===== src/rtl/pb_pkg.sv =====
// Shared constants, debug bundle layout and width helper
// for the multi-channel push-button conditioner.
package pb_pkg;

  localparam logic PRESSED  = 1'b1;
  localparam logic RELEASED = 1'b0;

  localparam int DBG_SYNC  = 7;
  localparam int DBG_STATE = 6;
  localparam int DBG_CNTNZ = 5;
  localparam int DBG_LONG  = 4;
  localparam int DBG_CNT_H = 3;
  localparam int DBG_CNT_L = 0;

  // Field order matches the o_debug bit map, MSB first.
  typedef struct packed {
    logic       sync;
    logic       state;
    logic       cnt_nz;
    logic       long_ph;
    logic [3:0] cnt_lo;
  } pb_dbg_t;

  function automatic int clog2(input int v);
    int r;
    r = 0;
    while ((1 << r) < v) r++;
    return (r < 1) ? 1 : r;
  endfunction

endpackage


===== src/rtl/pb_debounce_channel.sv =====
// One button: 2-FF sync, polarity fix, stability debounce,
// then long-press / auto-repeat timing on the clean level.
module pb_debounce_channel
  import pb_pkg::*;
#(
  parameter int DELAY      = 16,
  parameter int HOLD       = 1000000,
  parameter int REPEAT     = 250000,
  parameter int ACTIVE_LOW = 1,
  parameter bit DBG_EN     = 1'b0
) (
  input  logic    i_clk,
  input  logic    i_reset,
  input  logic    i_pb,
  output logic    o_state,
  output logic    o_down,
  output logic    o_up,
  output logic    o_long,
  output logic    o_repeat,
  output pb_dbg_t o_dbg
);

  localparam int CW = clog2(DELAY + 1);
  localparam int HW = clog2(HOLD + REPEAT + 1);

  localparam logic [CW-1:0] C_LAST = CW'(DELAY - 1);
  localparam logic [HW:0]   H_LONG = (HW+1)'(HOLD);
  localparam logic [HW:0]   H_WRAP = (HW+1)'(HOLD + REPEAT);

  logic          r_meta;
  logic          r_sync;
  logic          r_state;
  logic [CW-1:0] r_cnt;
  logic          r_down;
  logic          r_up;
  logic [HW-1:0] r_hold;
  logic          r_long_ph;
  logic          r_long;
  logic          r_rep;

  logic          w_norm;
  logic          w_flip;
  logic [HW:0]   w_hnext;
  logic [3:0]    w_cnt_lo;

  assign w_norm  = (ACTIVE_LOW != 0) ? ~i_pb : i_pb;
  assign w_flip  = (r_sync != r_state) && (r_cnt == C_LAST);
  assign w_hnext = {1'b0, r_hold} + 1'b1;

  always_ff @(posedge i_clk) begin
    if (i_reset) begin
      r_meta <= RELEASED;
      r_sync <= RELEASED;
    end else begin
      r_meta <= w_norm;
      r_sync <= r_meta;
    end
  end

  always_ff @(posedge i_clk) begin
    if (i_reset) begin
      r_state <= RELEASED;
      r_cnt   <= '0;
      r_down  <= 1'b0;
      r_up    <= 1'b0;
    end else begin
      r_down <= w_flip && (r_state == RELEASED);
      r_up   <= w_flip && (r_state == PRESSED);
      if (r_sync == r_state) begin
        r_cnt <= '0;
      end else if (w_flip) begin
        r_state <= ~r_state;
        r_cnt   <= '0;
      end else begin
        r_cnt <= r_cnt + 1'b1;
      end
    end
  end

  // Counter wraps from HOLD+REPEAT back to HOLD so repeats never end.
  always_ff @(posedge i_clk) begin
    if (i_reset || w_flip || (r_state == RELEASED)) begin
      r_hold    <= '0;
      r_long_ph <= 1'b0;
      r_long    <= 1'b0;
      r_rep     <= 1'b0;
    end else begin
      r_long <= 1'b0;
      r_rep  <= 1'b0;
      if ((REPEAT > 0) && (w_hnext == H_WRAP)) begin
        r_rep  <= 1'b1;
        r_hold <= H_LONG[HW-1:0];
      end else if (w_hnext == H_LONG) begin
        r_long    <= 1'b1;
        r_long_ph <= 1'b1;
        r_hold    <= w_hnext[HW-1:0];
      end else if (!r_long_ph || (REPEAT > 0)) begin
        r_hold <= w_hnext[HW-1:0];
      end
    end
  end

  generate
    if (CW >= 4) begin : g_lo_wide
      assign w_cnt_lo = r_cnt[3:0];
    end else begin : g_lo_narrow
      assign w_cnt_lo = {{(4-CW){1'b0}}, r_cnt};
    end
  endgenerate

  assign o_state  = r_state;
  assign o_down   = r_down;
  assign o_up     = r_up;
  assign o_long   = r_long;
  assign o_repeat = r_rep;

  always_comb begin
    o_dbg = '0;
    if (DBG_EN) begin
      o_dbg.sync    = r_sync;
      o_dbg.state   = r_state;
      o_dbg.cnt_nz  = |r_cnt;
      o_dbg.long_ph = r_long_ph & r_state;
      o_dbg.cnt_lo  = w_cnt_lo;
    end
  end

endmodule


===== src/rtl/multi_pb_debouncer.sv =====
// N independent button conditioners plus a channel-0
// debug bus for bring-up.
module multi_pb_debouncer
  import pb_pkg::*;
#(
  parameter int N_CH       = 4,
  parameter int DELAY      = 16,
  parameter int HOLD       = 1000000,
  parameter int REPEAT     = 250000,
  parameter int ACTIVE_LOW = 1
) (
  input  logic            i_clk,
  input  logic            i_reset,
  input  logic [N_CH-1:0] i_PB,
  output logic [N_CH-1:0] o_PB_state,
  output logic [N_CH-1:0] o_PB_down,
  output logic [N_CH-1:0] o_PB_up,
  output logic [N_CH-1:0] o_PB_long,
  output logic [N_CH-1:0] o_PB_repeat,
  output logic [7:0]      o_debug
);

  pb_dbg_t w_dbg [N_CH];
  pb_dbg_t w_dbg_or;

  genvar g;
  generate
    for (g = 0; g < N_CH; g++) begin : g_ch
      pb_debounce_channel #(
        .DELAY      (DELAY),
        .HOLD       (HOLD),
        .REPEAT     (REPEAT),
        .ACTIVE_LOW (ACTIVE_LOW),
        .DBG_EN     (g == 0)
      ) u_ch (
        .i_clk    (i_clk),
        .i_reset  (i_reset),
        .i_pb     (i_PB[g]),
        .o_state  (o_PB_state[g]),
        .o_down   (o_PB_down[g]),
        .o_up     (o_PB_up[g]),
        .o_long   (o_PB_long[g]),
        .o_repeat (o_PB_repeat[g]),
        .o_dbg    (w_dbg[g])
      );
    end
  endgenerate

  // Only channel 0 drives its debug bundle; the OR acts as the mux.
  always_comb begin
    w_dbg_or = '0;
    for (int i = 0; i < N_CH; i++) begin
      w_dbg_or = w_dbg_or | w_dbg[i];
    end
  end

  assign o_debug = w_dbg_or;

endmodule


===== config.mk =====
export PLATFORM = asap7
export DESIGN_NAME = multi_pb_debouncer
export DESIGN_NICKNAME = d
export VERILOG_FILES = /design/src/rtl/pb_pkg.sv /design/src/rtl/pb_debounce_channel.sv /design/src/rtl/multi_pb_debouncer.sv
export SDC_FILE = /design/constraint.sdc
export NUM_CORES = 1
export LEC_CHECK = 0
export ABC_AREA = 1
export BUFFER_PORTS_ARGS = -buffer_cell BUFx2_ASAP7_75t_R
export CAP_MARGIN = 20
export CORE_MARGIN = 1
export CORE_UTILIZATION = 65
export CORNER = WC
export DETAILED_ROUTE_END_ITERATION = 12
export PLACE_DENSITY = 0.85
export RECOVER_POWER = 25
export SYNTH_ARGS = -nofsm -noshare
export SYNTH_HDL_FRONTEND = slang
export SYNTH_SLANG_ARGS = --single-unit

===== constraint.sdc =====
# times in ps, capacitances in fF
create_clock -name i_clk -period 1320 [get_ports i_clk]
set_clock_uncertainty 15 [all_clocks]
set_input_delay 132 -clock i_clk [delete_from_list [all_inputs] [get_ports i_clk]]
set_output_delay 132 -clock i_clk [all_outputs]
set_load 2 [all_outputs]

# --- Yosys cells after proc, flatten, opt, wreduce, memory -nomap -nowiden ---
# Cells that the tools add are included.
op_classes:
  bitwise: 14
  n_addsub: 8
  reduce_logical: 34
  mux: 12
  n_eq_ne: 20
op_table:
  columns: ["op", "n"]
  rows:
  - ["$add 21x1->22 const B", 4]
  - ["$eq 22x20->1 const B", 4]
  - ["$eq 22x21->1 const B", 4]
  - ["$mux 20", 4]
  - ["$add 5x1->5 const B", 4]
  - ["$eq 5x4->1 const B", 4]
  - ["$not 1->1", 13]
  - ["$logic_and 1x1->1", 12]
  - ["$reduce_or 3->1", 4]
  - ["$reduce_and 2->1", 5]
  - ["$logic_or 1x1->1", 8]
  - ["$mux 1", 8]
  - ["$reduce_or 2->1", 4]
  - ["$reduce_or 5->1", 1]
  - ["$eq 1x1->1", 4]
  - ["$ne 1x1->1", 4]
  - ["$and 1x1->1", 1]
word_totals:
  ff_bits: 133
  input_bits: 6
  out_inout_bits: 28
  elab_cells: 129

# --- Longest topological paths before layout ---
# Gate-level depths: netlist of the first run.
depth:
  ltp_word: 5
  depth_mapped: 13
  depth_no_buf: 12

# --- Modules after synthesis ---
# Synthesis of the first run repeated with hierarchy kept, for this count alone.
unflattened:
  hier_cells: 1064
  area_unflattened_um2: 130.943
modules_own_cells:
  columns: ["mod", "n_inst", "cells_per_inst", "area_per_inst_um2"]
  rows:
  - ["pb_debounce_channel (g_ch[1].u_ch ...)", 2, 261, 32.149]
  - ["pb_debounce_channel (g_ch[0].u_ch)", 1, 260, 31.857]
  - ["pb_debounce_channel (g_ch[3].u_ch)", 1, 258, 31.289]
  - ["multi_pb_debouncer", 1, 24, 3.499]

# --- Worst setup path after synthesis of the first run ---
# Ideal clock, no wire load.
synth_timing:
  kind: "flip-flop to flip-flop"
  from: "register g_ch[1].u_ch.r_hold[0]"
  to: "register g_ch[1].u_ch.r_hold[20]"
  required_time_ps: 1275.1
  synth_period_minus_slack_ps: 564.8
  slack_ps: 755.2
  t_arrival_ps: 519.9
  setup_ps: 29.9
  stages_incl_launch_ff: 13
  cell_sequence: "DFFHQNx1 > NOR2x2 > NAND2x2 > NOR2x2 > NAND2x2 > NOR2x2 > NAND2x2 > XNOR2x1 > INVx2 > NAND2x1 > OAI21x1 > BUFx12f > NOR2x2"
synth_between:
  elab_chain_cells: 3
synth_lines:
  columns: ["element", "line_no", "text"]
  rows:
  - ["from (decl)", "pb_debounce_channel.sv:36", "logic [HW-1:0] r_hold;"]
  - ["from (signal assigned)", "pb_debounce_channel.sv:92", "r_hold <= H_LONG[HW-1:0];"]
  - ["from (signal assigned)", "pb_debounce_channel.sv:96", "r_hold <= w_hnext[HW-1:0];"]
  - ["from (signal assigned)", "pb_debounce_channel.sv:98", "r_hold <= w_hnext[HW-1:0];"]
  - ["$add 21x1->22 (*)", "pb_debounce_channel.sv:48", "assign w_hnext = {1'b0, r_hold} + 1'b1;"]
  - ["$eq 22x21->1", "pb_debounce_channel.sv:90", "if ((REPEAT > 0) && (w_hnext == H_WRAP)) begin"]
  - ["$reduce_or 2->1 (no source line)", null, null]
# Mark *: on every way between the ends. The rest lies on a longest branch, timed or not.
# A chain may end at the register's enable or synchronous reset.

# --- Worst setup path after layout of the first run ---
layout_timing:
  from: "register g_ch[1].u_ch.r_hold[0]"
  to: "register g_ch[1].u_ch.r_hold[2]"
# Same word-level chain as after synthesis.

==> results of run 1 <==
## logic make-up after synthesis
family | after synthesis | share of synthesized area (%)
buffers and inverters | 201 | 8.817
xor gates and xnor gates | 47 | 6.432
and+or+nand+nor | 517 | 44.31
AOI/OAI and AO/OA | 76 | 7.413
DFF | 133 | 33.03
## power by group
group / switching [mW] / leakage (nW) / internal [mW]
clock: 0.0365 / 130 / 0.0769
combinational: 0.00101 / 1030 / 0.000761
sequential: 0.000290 / 335 / 0.0944
## cells in the final DEF (no fill, tap or decap), drive strengths merged
cell / instances
NOR2: 224
INV: 167
DFFHQN: 133
NAND2: 133
BUF: 67
AND2: 46
NAND3: 39
AND3: 33
AOI21: 30
XOR2: 27
OAI21: 23
XNOR2: 20
AND4: 16
NOR3: 16
OA21: 11
AO21: 6
OR3: 4
OR2: 4
OR4: 2
AOI211: 2
OA211: 2
AOI22: 1
OAI22: 1
## through the flow
stage	std cells	setup slack, ps	hold slack (ps)
3_3_place_gp	1074	685.6	57.18
3_5_place_dp	1074	668.0	57.13
5_1_grt	1105	613.1	0.6492
2_1_floorplan	974	755.2	56.70
4_1_cts	1105	655.9	1.771
6_report	1105	642.0	5.560
## Yosys cell counts, types with 19 or more instances
| master | number | area share, % |
|---|---|---|
| AND2x2 | 46 | 3.4 |
| AND3x1 | 33 | 2.5 |
| AOI21x1 | 30 | 3.0 |
| BUFx2 | 31 | 1.9 |
| DFFHQNx1 | 133 | 33 |
| INVx1 | 163 | 6.1 |
| NAND2x1 | 125 | 9.3 |
| NAND3x1 | 38 | 5.2 |
| NOR2x1 | 191 | 14 |
| NOR2x2 | 33 | 4.1 |
| OAI21x1 | 23 | 2.3 |
| XNOR2x2 | 19 | 2.6 |
| XOR2x2 | 27 | 3.7 |
## area by class of cell
cell class,instances,area (sq um)
multi-input combinational,640,68.16
fill,891,51.06
sequential,133,38.78
inverter,166,7.305
clock buffer,30,6.240
tap,98,2.858
timing repair buffer,37,2.697
clock inverter,1,0.07290
## critical path, cell delays in order (launching register included)
cell and delay [ps]:
DFFHQNx1 98, NOR2x1 58, NAND2x2 49, NOR2x2 41
NAND2x2 42, NOR2x2 32, NAND2x2 34, XNOR2x1 44
INVx2 20, NAND2x1 17, OAI21x1 57, BUFx2 110
NOR2x1 38
## final timing paths
kind / to / slack [ps]
setup / recovery: g_ch[1].u_ch.r_hold[2]$_SDFF_PP0_ / 642
hold / removal: g_ch[2].u_ch.r_meta$_SDFF_PP0_ / 6
setup reg to reg: g_ch[1].u_ch.r_hold[2]$_SDFF_PP0_ / 642
hold reg to reg: g_ch[1].u_ch.r_sync$_SDFF_PP0_ / 51
## sequential cells by signal, indices dropped and copies added (netlist names)
| register | count |
|---|---|
| g_ch.u_ch.o_state | 4 |
| g_ch.u_ch.o_down | 4 |
| g_ch.u_ch.r_hold | 84 |
| g_ch.u_ch.r_meta | 4 |
| g_ch.u_ch.r_long_ph | 1 |
| g_ch.u_ch.o_up | 4 |
| g_ch.u_ch.o_long | 4 |
| g_ch.u_ch.r_cnt | 20 |
| g_ch.u_ch.o_repeat | 4 |
| g_ch.u_ch.r_sync | 4 |
## routing by layer
| metal | vias to the layer above | global-route usage (%) |
|---|---|---|
| M1 | 2980 | - |
| M2 | 3654 | 22.17 |
| M3 | 225 | 17.44 |
| M4 | 30 | 2.755 |
| M5 | 0 | 2.135 |
| M6 | 0 | 0 |
| M7 | - | 0 |
==> impl_metrics.yaml, run 1 <==
outcome:
  run_status: "completed"
setup_path:
  cp-startpoint: "g_ch[1].u_ch.r_hold[0]$_SDFF_PP0_"
  required_ps: 1413
  rr_worst_depth: 12
  rr_startpoint: "g_ch[1].u_ch.r_hold[0]$_SDFF_PP0_"
  cp-end-kind: "flip-flop"
  critical_path_class: "reg -> reg"
  worst_ep_arrival_time_ps: 771
  critPathLaunchType: "flip-flop"
  crit_fanout: 12
clock_tree:
  cts-resized-gates: 0
  cts.sinks: 133
  root_buffer: "BUFx4"
  h-tree-depth: 4
  cts_tree: "built"
  cts_buffer_depth: 2
  numCtsBuffers: 17
  postCtsSetupRepairBufs: 0
  clock_latency_ps: 124
  path_clk_slew_ps: 23
  cts_hold_buf: 0
global_route:
  grt_max_degree: 17
  grt_pass1_vias: 6560
  grt_use_total_pct: 9.123
  grt_pass1_wl_mm: 2.909
  grt_overflow_total: 0
logic_synthesis:
  yosysUniqueCellTypes: 31
  ys_seq_elements: 133
  synth_area_sq_um: 117.4
  syn_inst: 974
  syn_area_per_cell_sq_um: 0.1205
  syn-num-nets: 980
  async_flop_share_pct: 0
  ys_seq_area_share_pct: 33.03
  yosysWarningCount: 1
  ys.flop_type: "DFFHQNx1"
die:
  die_h_microns: 15.44
  die_area_sq_um: 238.4
  initial_utilization_pct: 66.27
  row_count: 49
  ios: 34
  die_w_microns: 15.44
  core_sq_um: 177.2
timing:
  setup_violations: 0
  drv_slew: 0
  fin_tns_setup_ps: 0
  finalHoldViolations: 0
  period_needed_ps: 678.0
  slew_headroom_pct: 17.39
  fmax_ghz: 1.475
  finalCritPeriodShare_pct: 51.37
  rsz0062_at_grt: "no"
  worst_pin_slew_ps: 264.4
cells_and_area:
  nets: 1001
  fin_area_sq_um: 126.1
  area_growth_pct: 7.413
  final_util_pct: 71.18
  diodes: 0
  drive_above_1_share_pct: 21.85
routing:
  drc: 0
  detail-route-antenna-nets: 0
  num_vias: 6889
  first_pass_iters: 3
  route.m4.wl_microns: 129
  m3RoutedLength_microns: 810
  m2_length_microns: 729
  dr.first_iter.drc_count: 102
  wl_mm: 1.694
  top_layer_used: "M5"
  routed_via_density: 6.234
  wl_per_cell_microns: 1.533
placed_design:
  routabilityCongestion: 0.5673
  dp_hpwl_mm: 1.317
  placed_area_sq_um: 119.9
  place.port_buffers: 33
power_and_ir_drop:
  total_power_mw: 0.2115
  vdd_drop_max_uv: 714.4
  power.leakage_nw: 1495
  power_density_mw_per_mm2: 1677
min_path:
  min_path_cells: 2
  holdCritStartpoint: "i_PB[2]"
  hold_class: "in -> reg"
run:
  maxCapViolations: 0
Note: power is estimated with default switching activity, not from simulation.
==> run 2: changes to the inputs <==
--- a/config.mk
+++ b/config.mk
@@ -9,10 +9,10 @@
 export BUFFER_PORTS_ARGS = -buffer_cell BUFx2_ASAP7_75t_R
 export CAP_MARGIN = 20
 export CORE_MARGIN = 1
-export CORE_UTILIZATION = 65
+export CORE_UTILIZATION = 62
 export CORNER = WC
 export DETAILED_ROUTE_END_ITERATION = 12
-export PLACE_DENSITY = 0.85
+export PLACE_DENSITY = 0.82
 export RECOVER_POWER = 25
 export SYNTH_ARGS = -nofsm -noshare
 export SYNTH_HDL_FRONTEND = slang
==> constraint.sdc (replaced) <==
# times in ps, capacitances in fF
create_clock -name i_clk -period 710 [get_ports i_clk]
set_clock_uncertainty 15 [all_clocks]
set_input_delay 71 -clock i_clk [delete_from_list [all_inputs] [get_ports i_clk]]
set_output_delay 71 -clock i_clk [all_outputs]
set_load 2 [all_outputs]
==> run 2 against run 1 <==
Effect of this change:
- critical path depth shrank 1
- fmax grew 9.4%
- worst setup slack lost 550 ps
- die area grew 4.2%
- combinational power grew 87%
- highest routed layer unchanged
- sequential share of layout area shrank 0.24 points
- largest power group unchanged
- count of clock-buffer cells in the layout shrank 6
- routed wire length grew 0.53%
- critical endpoint is now g_ch[3].u_ch.r_hold[1]$_SDFF_PP0_
- global-route usage shrank 0.18 points
- design area grew 0.80%
==> impl_metrics.yaml, run 2 (synthesis results as in run 1) <==
global_route:
  grt_pass1_vias: 6660
  grt_max_degree: 17
  grt_overflow_total: 0
  grt_use_total_pct: 8.943
  grt_pass1_wl_mm: 2.917
cells_and_area:
  final_cell_mix: "NOR2x1, INVx1, DFFHQNx1"
  final_util_pct: 68.65
  final_common_cell: "NOR2x1"
  nets: 1015
  area_growth_pct: 8.270
  largestRegisters: "g_ch.u_ch.r_hold: 84 flops, g_ch.u_ch.r_cnt: 20 flops"
  top_register: "g_ch.u_ch.r_hold"
  diodes: 0
  largest_reg_flops: 84
  drive_above_1_share_pct: 23.11
setup_path:
  critPathLaunchType: "flip-flop"
  crit_fanout: 13
  regToRegSetupSlack_ps: 90
  worst_ep_arrival_time_ps: 701
  cpPeakStageDelay_ps: 111
  cp-end-kind: "flip-flop"
  slowest_stage: "DFFHQNx1"
  required_ps: 790
  critical_path_class: "reg -> reg"
  cp_cell_sequence: "NOR2x2, NAND2x1, NOR2x1, NAND3x1, OAI21x1, NAND2x1, INVx1, NAND3x1, OAI21x1, BUFx3, NOR2x1"
clock_tree:
  cts.sinks: 133
  numCtsBuffers: 17
  cts_buffer_depth: 2
  path_clk_slew_ps: 22
  h-tree-depth: 4
  root_buffer: "BUFx4"
  cts_tree: "built"
  clock_latency_ps: 123
  cts-resized-gates: 0
power_and_ir_drop:
  power.internal_mw: 0.3107
  vdd_drop_max_uv: 1393
  total_power_mw: 0.3861
  power.leakage_nw: 1509
  power.switching_mw: 0.07391
  combPwrFrac_pct: 1.4
  clkPwrFrac_pct: 53.0
  p_sw_share_pct: 19.14
  power_density_mw_per_mm2: 3037
  p_seq_share_pct: 45.7
placed_design:
  place_ws_ps: 102.4
  routabilityCongestion: 0.5775
  place.port_buffers: 33
  dp_hpwl_mm: 1.330
timing:
  fin_tns_setup_ps: 0
  finalCritPeriodShare_pct: 87.33
  setup_violations: 0
  slew_headroom_pct: 55.75
  worst_pin_slew_ps: 141.6
  drv_slew: 0
  period_needed_ps: 620.0
  rsz0062_at_grt: "no"
  finalHoldViolations: 0
  fin_ws_ps: 89.96
  hold_slack_ps: 18.24
  fmax_ghz: 1.613
run:
  maxCapViolations: 0
routing:
  first_pass_iters: 3
  wl_mm: 1.703
  detail-route-antenna-nets: 0
  routed_via_density: 6.219
  wl_per_cell_microns: 1.519
  dr.first_iter.drc_count: 85
  num_vias: 6971
  drc: 0
die:
  ios: 34
  row_count: 50
  die_w_microns: 15.76
  core_sq_um: 185.2
  die_h_microns: 15.76
  die_area_sq_um: 248.4
  initial_utilization_pct: 63.41
outcome:
  run_status: "completed"
min_path:
  hold_class: "in -> reg"
-- run 2: worst paths after layout --
kind                                                     endpoint                               from  depth (start not counted)
worst max-delay path            g_ch[3].u_ch.r_hold[1]$_SDFF_PP0_  g_ch[3].u_ch.r_hold[6]$_SDFF_PP0_                         11
worst max register to register  g_ch[3].u_ch.r_hold[1]$_SDFF_PP0_  g_ch[3].u_ch.r_hold[6]$_SDFF_PP0_                         11
worst min-delay path               g_ch[2].u_ch.r_meta$_SDFF_PP0_                            i_PB[2]                          5
worst min register to register     g_ch[1].u_ch.r_sync$_SDFF_PP0_     g_ch[1].u_ch.r_meta$_SDFF_PP0_                          1
-- run 2: layer usage --
layer / vias to the layer above / GRT usage (%) / wire [microns]
M2: 3688 / 21.19 / 734
M3: 238 / 17.67 / 814
M5: 0 / 1.942 / 30
M7: - / 0 / 0
M4: 37 / 2.698 / 123
M1: 3008 / - / -
M6: 0 / 0 / 0
-- run 2: final cells by class --
cell class                      count  area, sq um
Clock buffer                       24        5.511
Clock inverter                      7       0.5832
Fill cell                         938        58.04
Inverter                          166        7.305
Multi-Input combinational cell    640        68.28
Sequential cell                   133        38.78
Tap cell                          100        2.916
Timing Repair Buffer               51        3.747
-- run 2: power groups by stage --
| stage | logic, mW | clock network [mW] | registers [mW] |
|---|---|---|---|
| after CTS | 0.00524 | 0.207 | 0.176 |
| after detailed placement | 0.00430 | 0 | 0.182 |
| after global placement | 0.00428 | 0 | 0.182 |
| final | 0.00523 | 0.205 | 0.176 |
| after global routing | 0.00551 | 0.213 | 0.176 |
| after floorplan | 0.00353 | 0 | 0.182 |
-- run 2: worst max-delay path: cells and delay by family (launching register included) --
family | cells | cell delay (ps)
flops | 1 | 111
buf+inv | 2 | 107
compound gates | 2 | 62
simple gates | 7 | 288
-- run 2: metrics by stage --
stage,std cells,cell area (sq um)
2_1_floorplan,974,117.4
3_3_place_gp,1077,120.1
3_5_place_dp,1077,120.1
4_1_cts,1121,127.1
5_1_grt,1121,127.1
6_report,1121,127.1
-- run 2: what timing repair did --
action	4_1_cts	5_1_grt
hold buffers	13	0
setup buffers	0	0
endpoints found under the hold margin	7	0
==> run 3: changes to the inputs <==
--- a/config.mk
+++ b/config.mk
@@ -14,6 +14,7 @@
 export DETAILED_ROUTE_END_ITERATION = 12
 export PLACE_DENSITY = 0.82
 export RECOVER_POWER = 25
+export REMOVE_ABC_BUFFERS = 1
 export SYNTH_ARGS = -nofsm -noshare
 export SYNTH_HDL_FRONTEND = slang
 export SYNTH_SLANG_ARGS = --single-unit
==> run 3 against run 2 <==
Effect of this change:
- sequential power about the same
- largest cell class unchanged
- via count decreased by 0.20%
- worst setup slack improved by 20 ps
- critical path type unchanged
- highest routed layer unchanged
- non-clock buffer count increased by 1
==> impl_metrics.yaml, run 3 (synthesis results as in run 1) <==
outcome:
  run_status: "completed"
timing:
  worst_pin_slew_ps: 137.8
  fin_tns_setup_ps: 0
  rsz0062_at_grt: "no"
  finalCritPeriodShare_pct: 84.46
  finalHoldViolations: 0
  setup_violations: 0
  slew_headroom_pct: 56.93
  drv_slew: 0
  period_needed_ps: 599.7
  fmax_ghz: 1.668
placed_design:
  dp_hpwl_mm: 1.343
  routabilityCongestion: 0.5696
  place.port_buffers: 33
cells_and_area:
  nets: 1016
  diodes: 0
  largest_reg_flops: 84
  area_growth_pct: 8.283
  final_common_cell: "NOR2x1"
  top_register: "g_ch.u_ch.r_hold"
  drive_above_1_share_pct: 23.26
  largestRegisters: "g_ch.u_ch.r_hold: 84 flops, g_ch.u_ch.r_cnt: 20 flops"
  final_cell_mix: "NOR2x1, INVx1, DFFHQNx1"
die:
  ios: 34
  initial_utilization_pct: 63.41
  die_h_microns: 15.76
  die_area_sq_um: 248.4
  core_sq_um: 185.2
  die_w_microns: 15.76
  row_count: 50
power_and_ir_drop:
  power_density_mw_per_mm2: 3029
  vdd_drop_max_uv: 1520
  p_sw_share_pct: 19.48
  power.switching_mw: 0.07502
  power.leakage_nw: 1508
  combPwrFrac_pct: 1.4
  clkPwrFrac_pct: 52.9
  total_power_mw: 0.3851
  p_seq_share_pct: 45.8
  power.internal_mw: 0.3086
global_route:
  grt_pass1_wl_mm: 2.893
  grt_max_degree: 17
  grt_overflow_total: 0
  grt_pass1_vias: 6661
  grt_use_total_pct: 8.845
clock_tree:
  cts-resized-gates: 0
  path_clk_slew_ps: 22
  cts_buffer_depth: 2
  numCtsBuffers: 17
  root_buffer: "BUFx4"
  cts.sinks: 133
  clock_latency_ps: 123
  h-tree-depth: 4
  cts_tree: "built"
routing:
  detail-route-antenna-nets: 0
  dr.first_iter.drc_count: 76
  drc: 0
  routed_via_density: 6.195
  wl_mm: 1.709
  first_pass_iters: 4
  num_vias: 6957
  wl_per_cell_microns: 1.522
setup_path:
  critPathLaunchType: "flip-flop"
  cp-end-kind: "flip-flop"
  rr_worst_depth: 12
  crit_fanout: 13
  crit_top_cell: "NOR2x1"
  cp_cell_sequence: "NOR2x2, NAND2x2, NOR2x1, NAND2x1, XNOR2x2, NOR2x1, NAND2x1, NOR2x2, INVx2, OAI21x1, BUFx2, NOR2x1"
  rr_endpoint: "g_ch[0].u_ch.r_hold[5]$_SDFF_PP0_"
  slowest_stage: "DFFHQNx1"
  required_ps: 804
  critical_path_class: "reg -> reg"
  regToRegSetupSlack_ps: 110
  worst_ep_arrival_time_ps: 694
  cpPeakStageDelay_ps: 108
  rr_startpoint: "g_ch[0].u_ch.r_hold[0]$_SDFF_PP0_"
min_path:
  whs_endpoint: "g_ch[0].u_ch.r_sync$_SDFF_PP0_"
  min_path_cells: 3
  hold_class: "in -> reg"
  holdCritStartpoint: "i_reset"
run:
  maxCapViolations: 0
run 3: cell count changes in the layout (fill, tap and decap cells not counted):
cell	change
INVx6	-1
BUFx10	+2
BUFx3	-1
BUFx24	-1
INVx5	+1
BUFx2	+2
run 3: worst max path at each step:
stage                     slack [ps]                         startpoint                           endpoint
after floorplan                   71  g_ch[1].u_ch.r_hold[0]$_SDFF_PP0_  g_ch[1].u_ch.r_hold[2]$_SDFF_PP0_
after global placement           126  g_ch[3].u_ch.r_hold[6]$_SDFF_PP0_  g_ch[3].u_ch.r_hold[0]$_SDFF_PP0_
after detailed placement         120  g_ch[2].u_ch.r_hold[0]$_SDFF_PP0_  g_ch[2].u_ch.r_hold[1]$_SDFF_PP0_
after CTS                        112  g_ch[0].u_ch.r_hold[0]$_SDFF_PP0_  g_ch[0].u_ch.r_hold[5]$_SDFF_PP0_
after global routing              84  g_ch[0].u_ch.r_hold[2]$_SDFF_PP0_  g_ch[0].u_ch.r_hold[4]$_SDFF_PP0_
final                            110  g_ch[0].u_ch.r_hold[0]$_SDFF_PP0_  g_ch[0].u_ch.r_hold[5]$_SDFF_PP0_
run 3: per-stage QoR:
| step | setup WS, ps | cells | hold WS (ps) | cell area [sq um] | utilization (%) |
|---|---|---|---|---|---|
| 4_1_cts | 111.9 | 1123 | 14.23 | 127.1 | 68.66 |
| 3_3_place_gp | 126.0 | 1078 | 57.14 | 120.1 | 64.88 |
| 2_1_floorplan | 71.15 | 939 | 48.76 | 114.4 | - |
| 6_report | 110.3 | 1123 | 13.97 | 127.1 | 68.66 |
| 5_1_grt | 84.09 | 1123 | 12.82 | 127.1 | 68.66 |
| 3_5_place_dp | 119.8 | 1078 | 57.42 | 120.1 | 64.88 |
run 3: final cells by class:
class | count | area (sq um)
clock inverters | 7 | 0.5686
clock buffers | 25 | 5.482
repair buffers | 52 | 3.805
inverters | 166 | 7.305
fillers | 967 | 58.03
multi-input cells | 640 | 68.28
well taps | 100 | 2.916
flip-flops and latches | 133 | 38.78
run 3: layer usage:
layer / share of wire, % / wire, microns / global-route usage [%]
M2: 43 / 738 / 20.71
M6: 0 / 0 / 0
M4: 6.1 / 105 / 2.124
M7: 0 / 0 / 0
M3: 49 / 835 / 17.90
M5: 1.7 / 29 / 2.174
run 3: power groups by stage:
stage               sequential (mW)  clock (mW)  combinational, mW
floorplan                     0.182           0            0.00298
CTS                           0.176       0.205            0.00527
global route                  0.176       0.211            0.00553
finish                        0.176       0.204            0.00525
detailed placement            0.182           0            0.00434
global placement              0.182           0            0.00432
run 3: timing repair:
action,CTS,global route
setup endpoints to repair,0,0
hold buffers,13,0
hold endpoints to repair,8,0
setup buffers,0,0
run 3: critical path: cells and delay by family (launching register included):
| kind | cells | cell delay (ps) |
|---|---|---|
| and+or+nand+nor | 8 | 263 |
| buffers and inverters | 2 | 102 |
| xor gates and xnor gates | 1 | 61 |
| AOI/OAI and AO/OA | 1 | 33 |
| DFF | 1 | 108 |
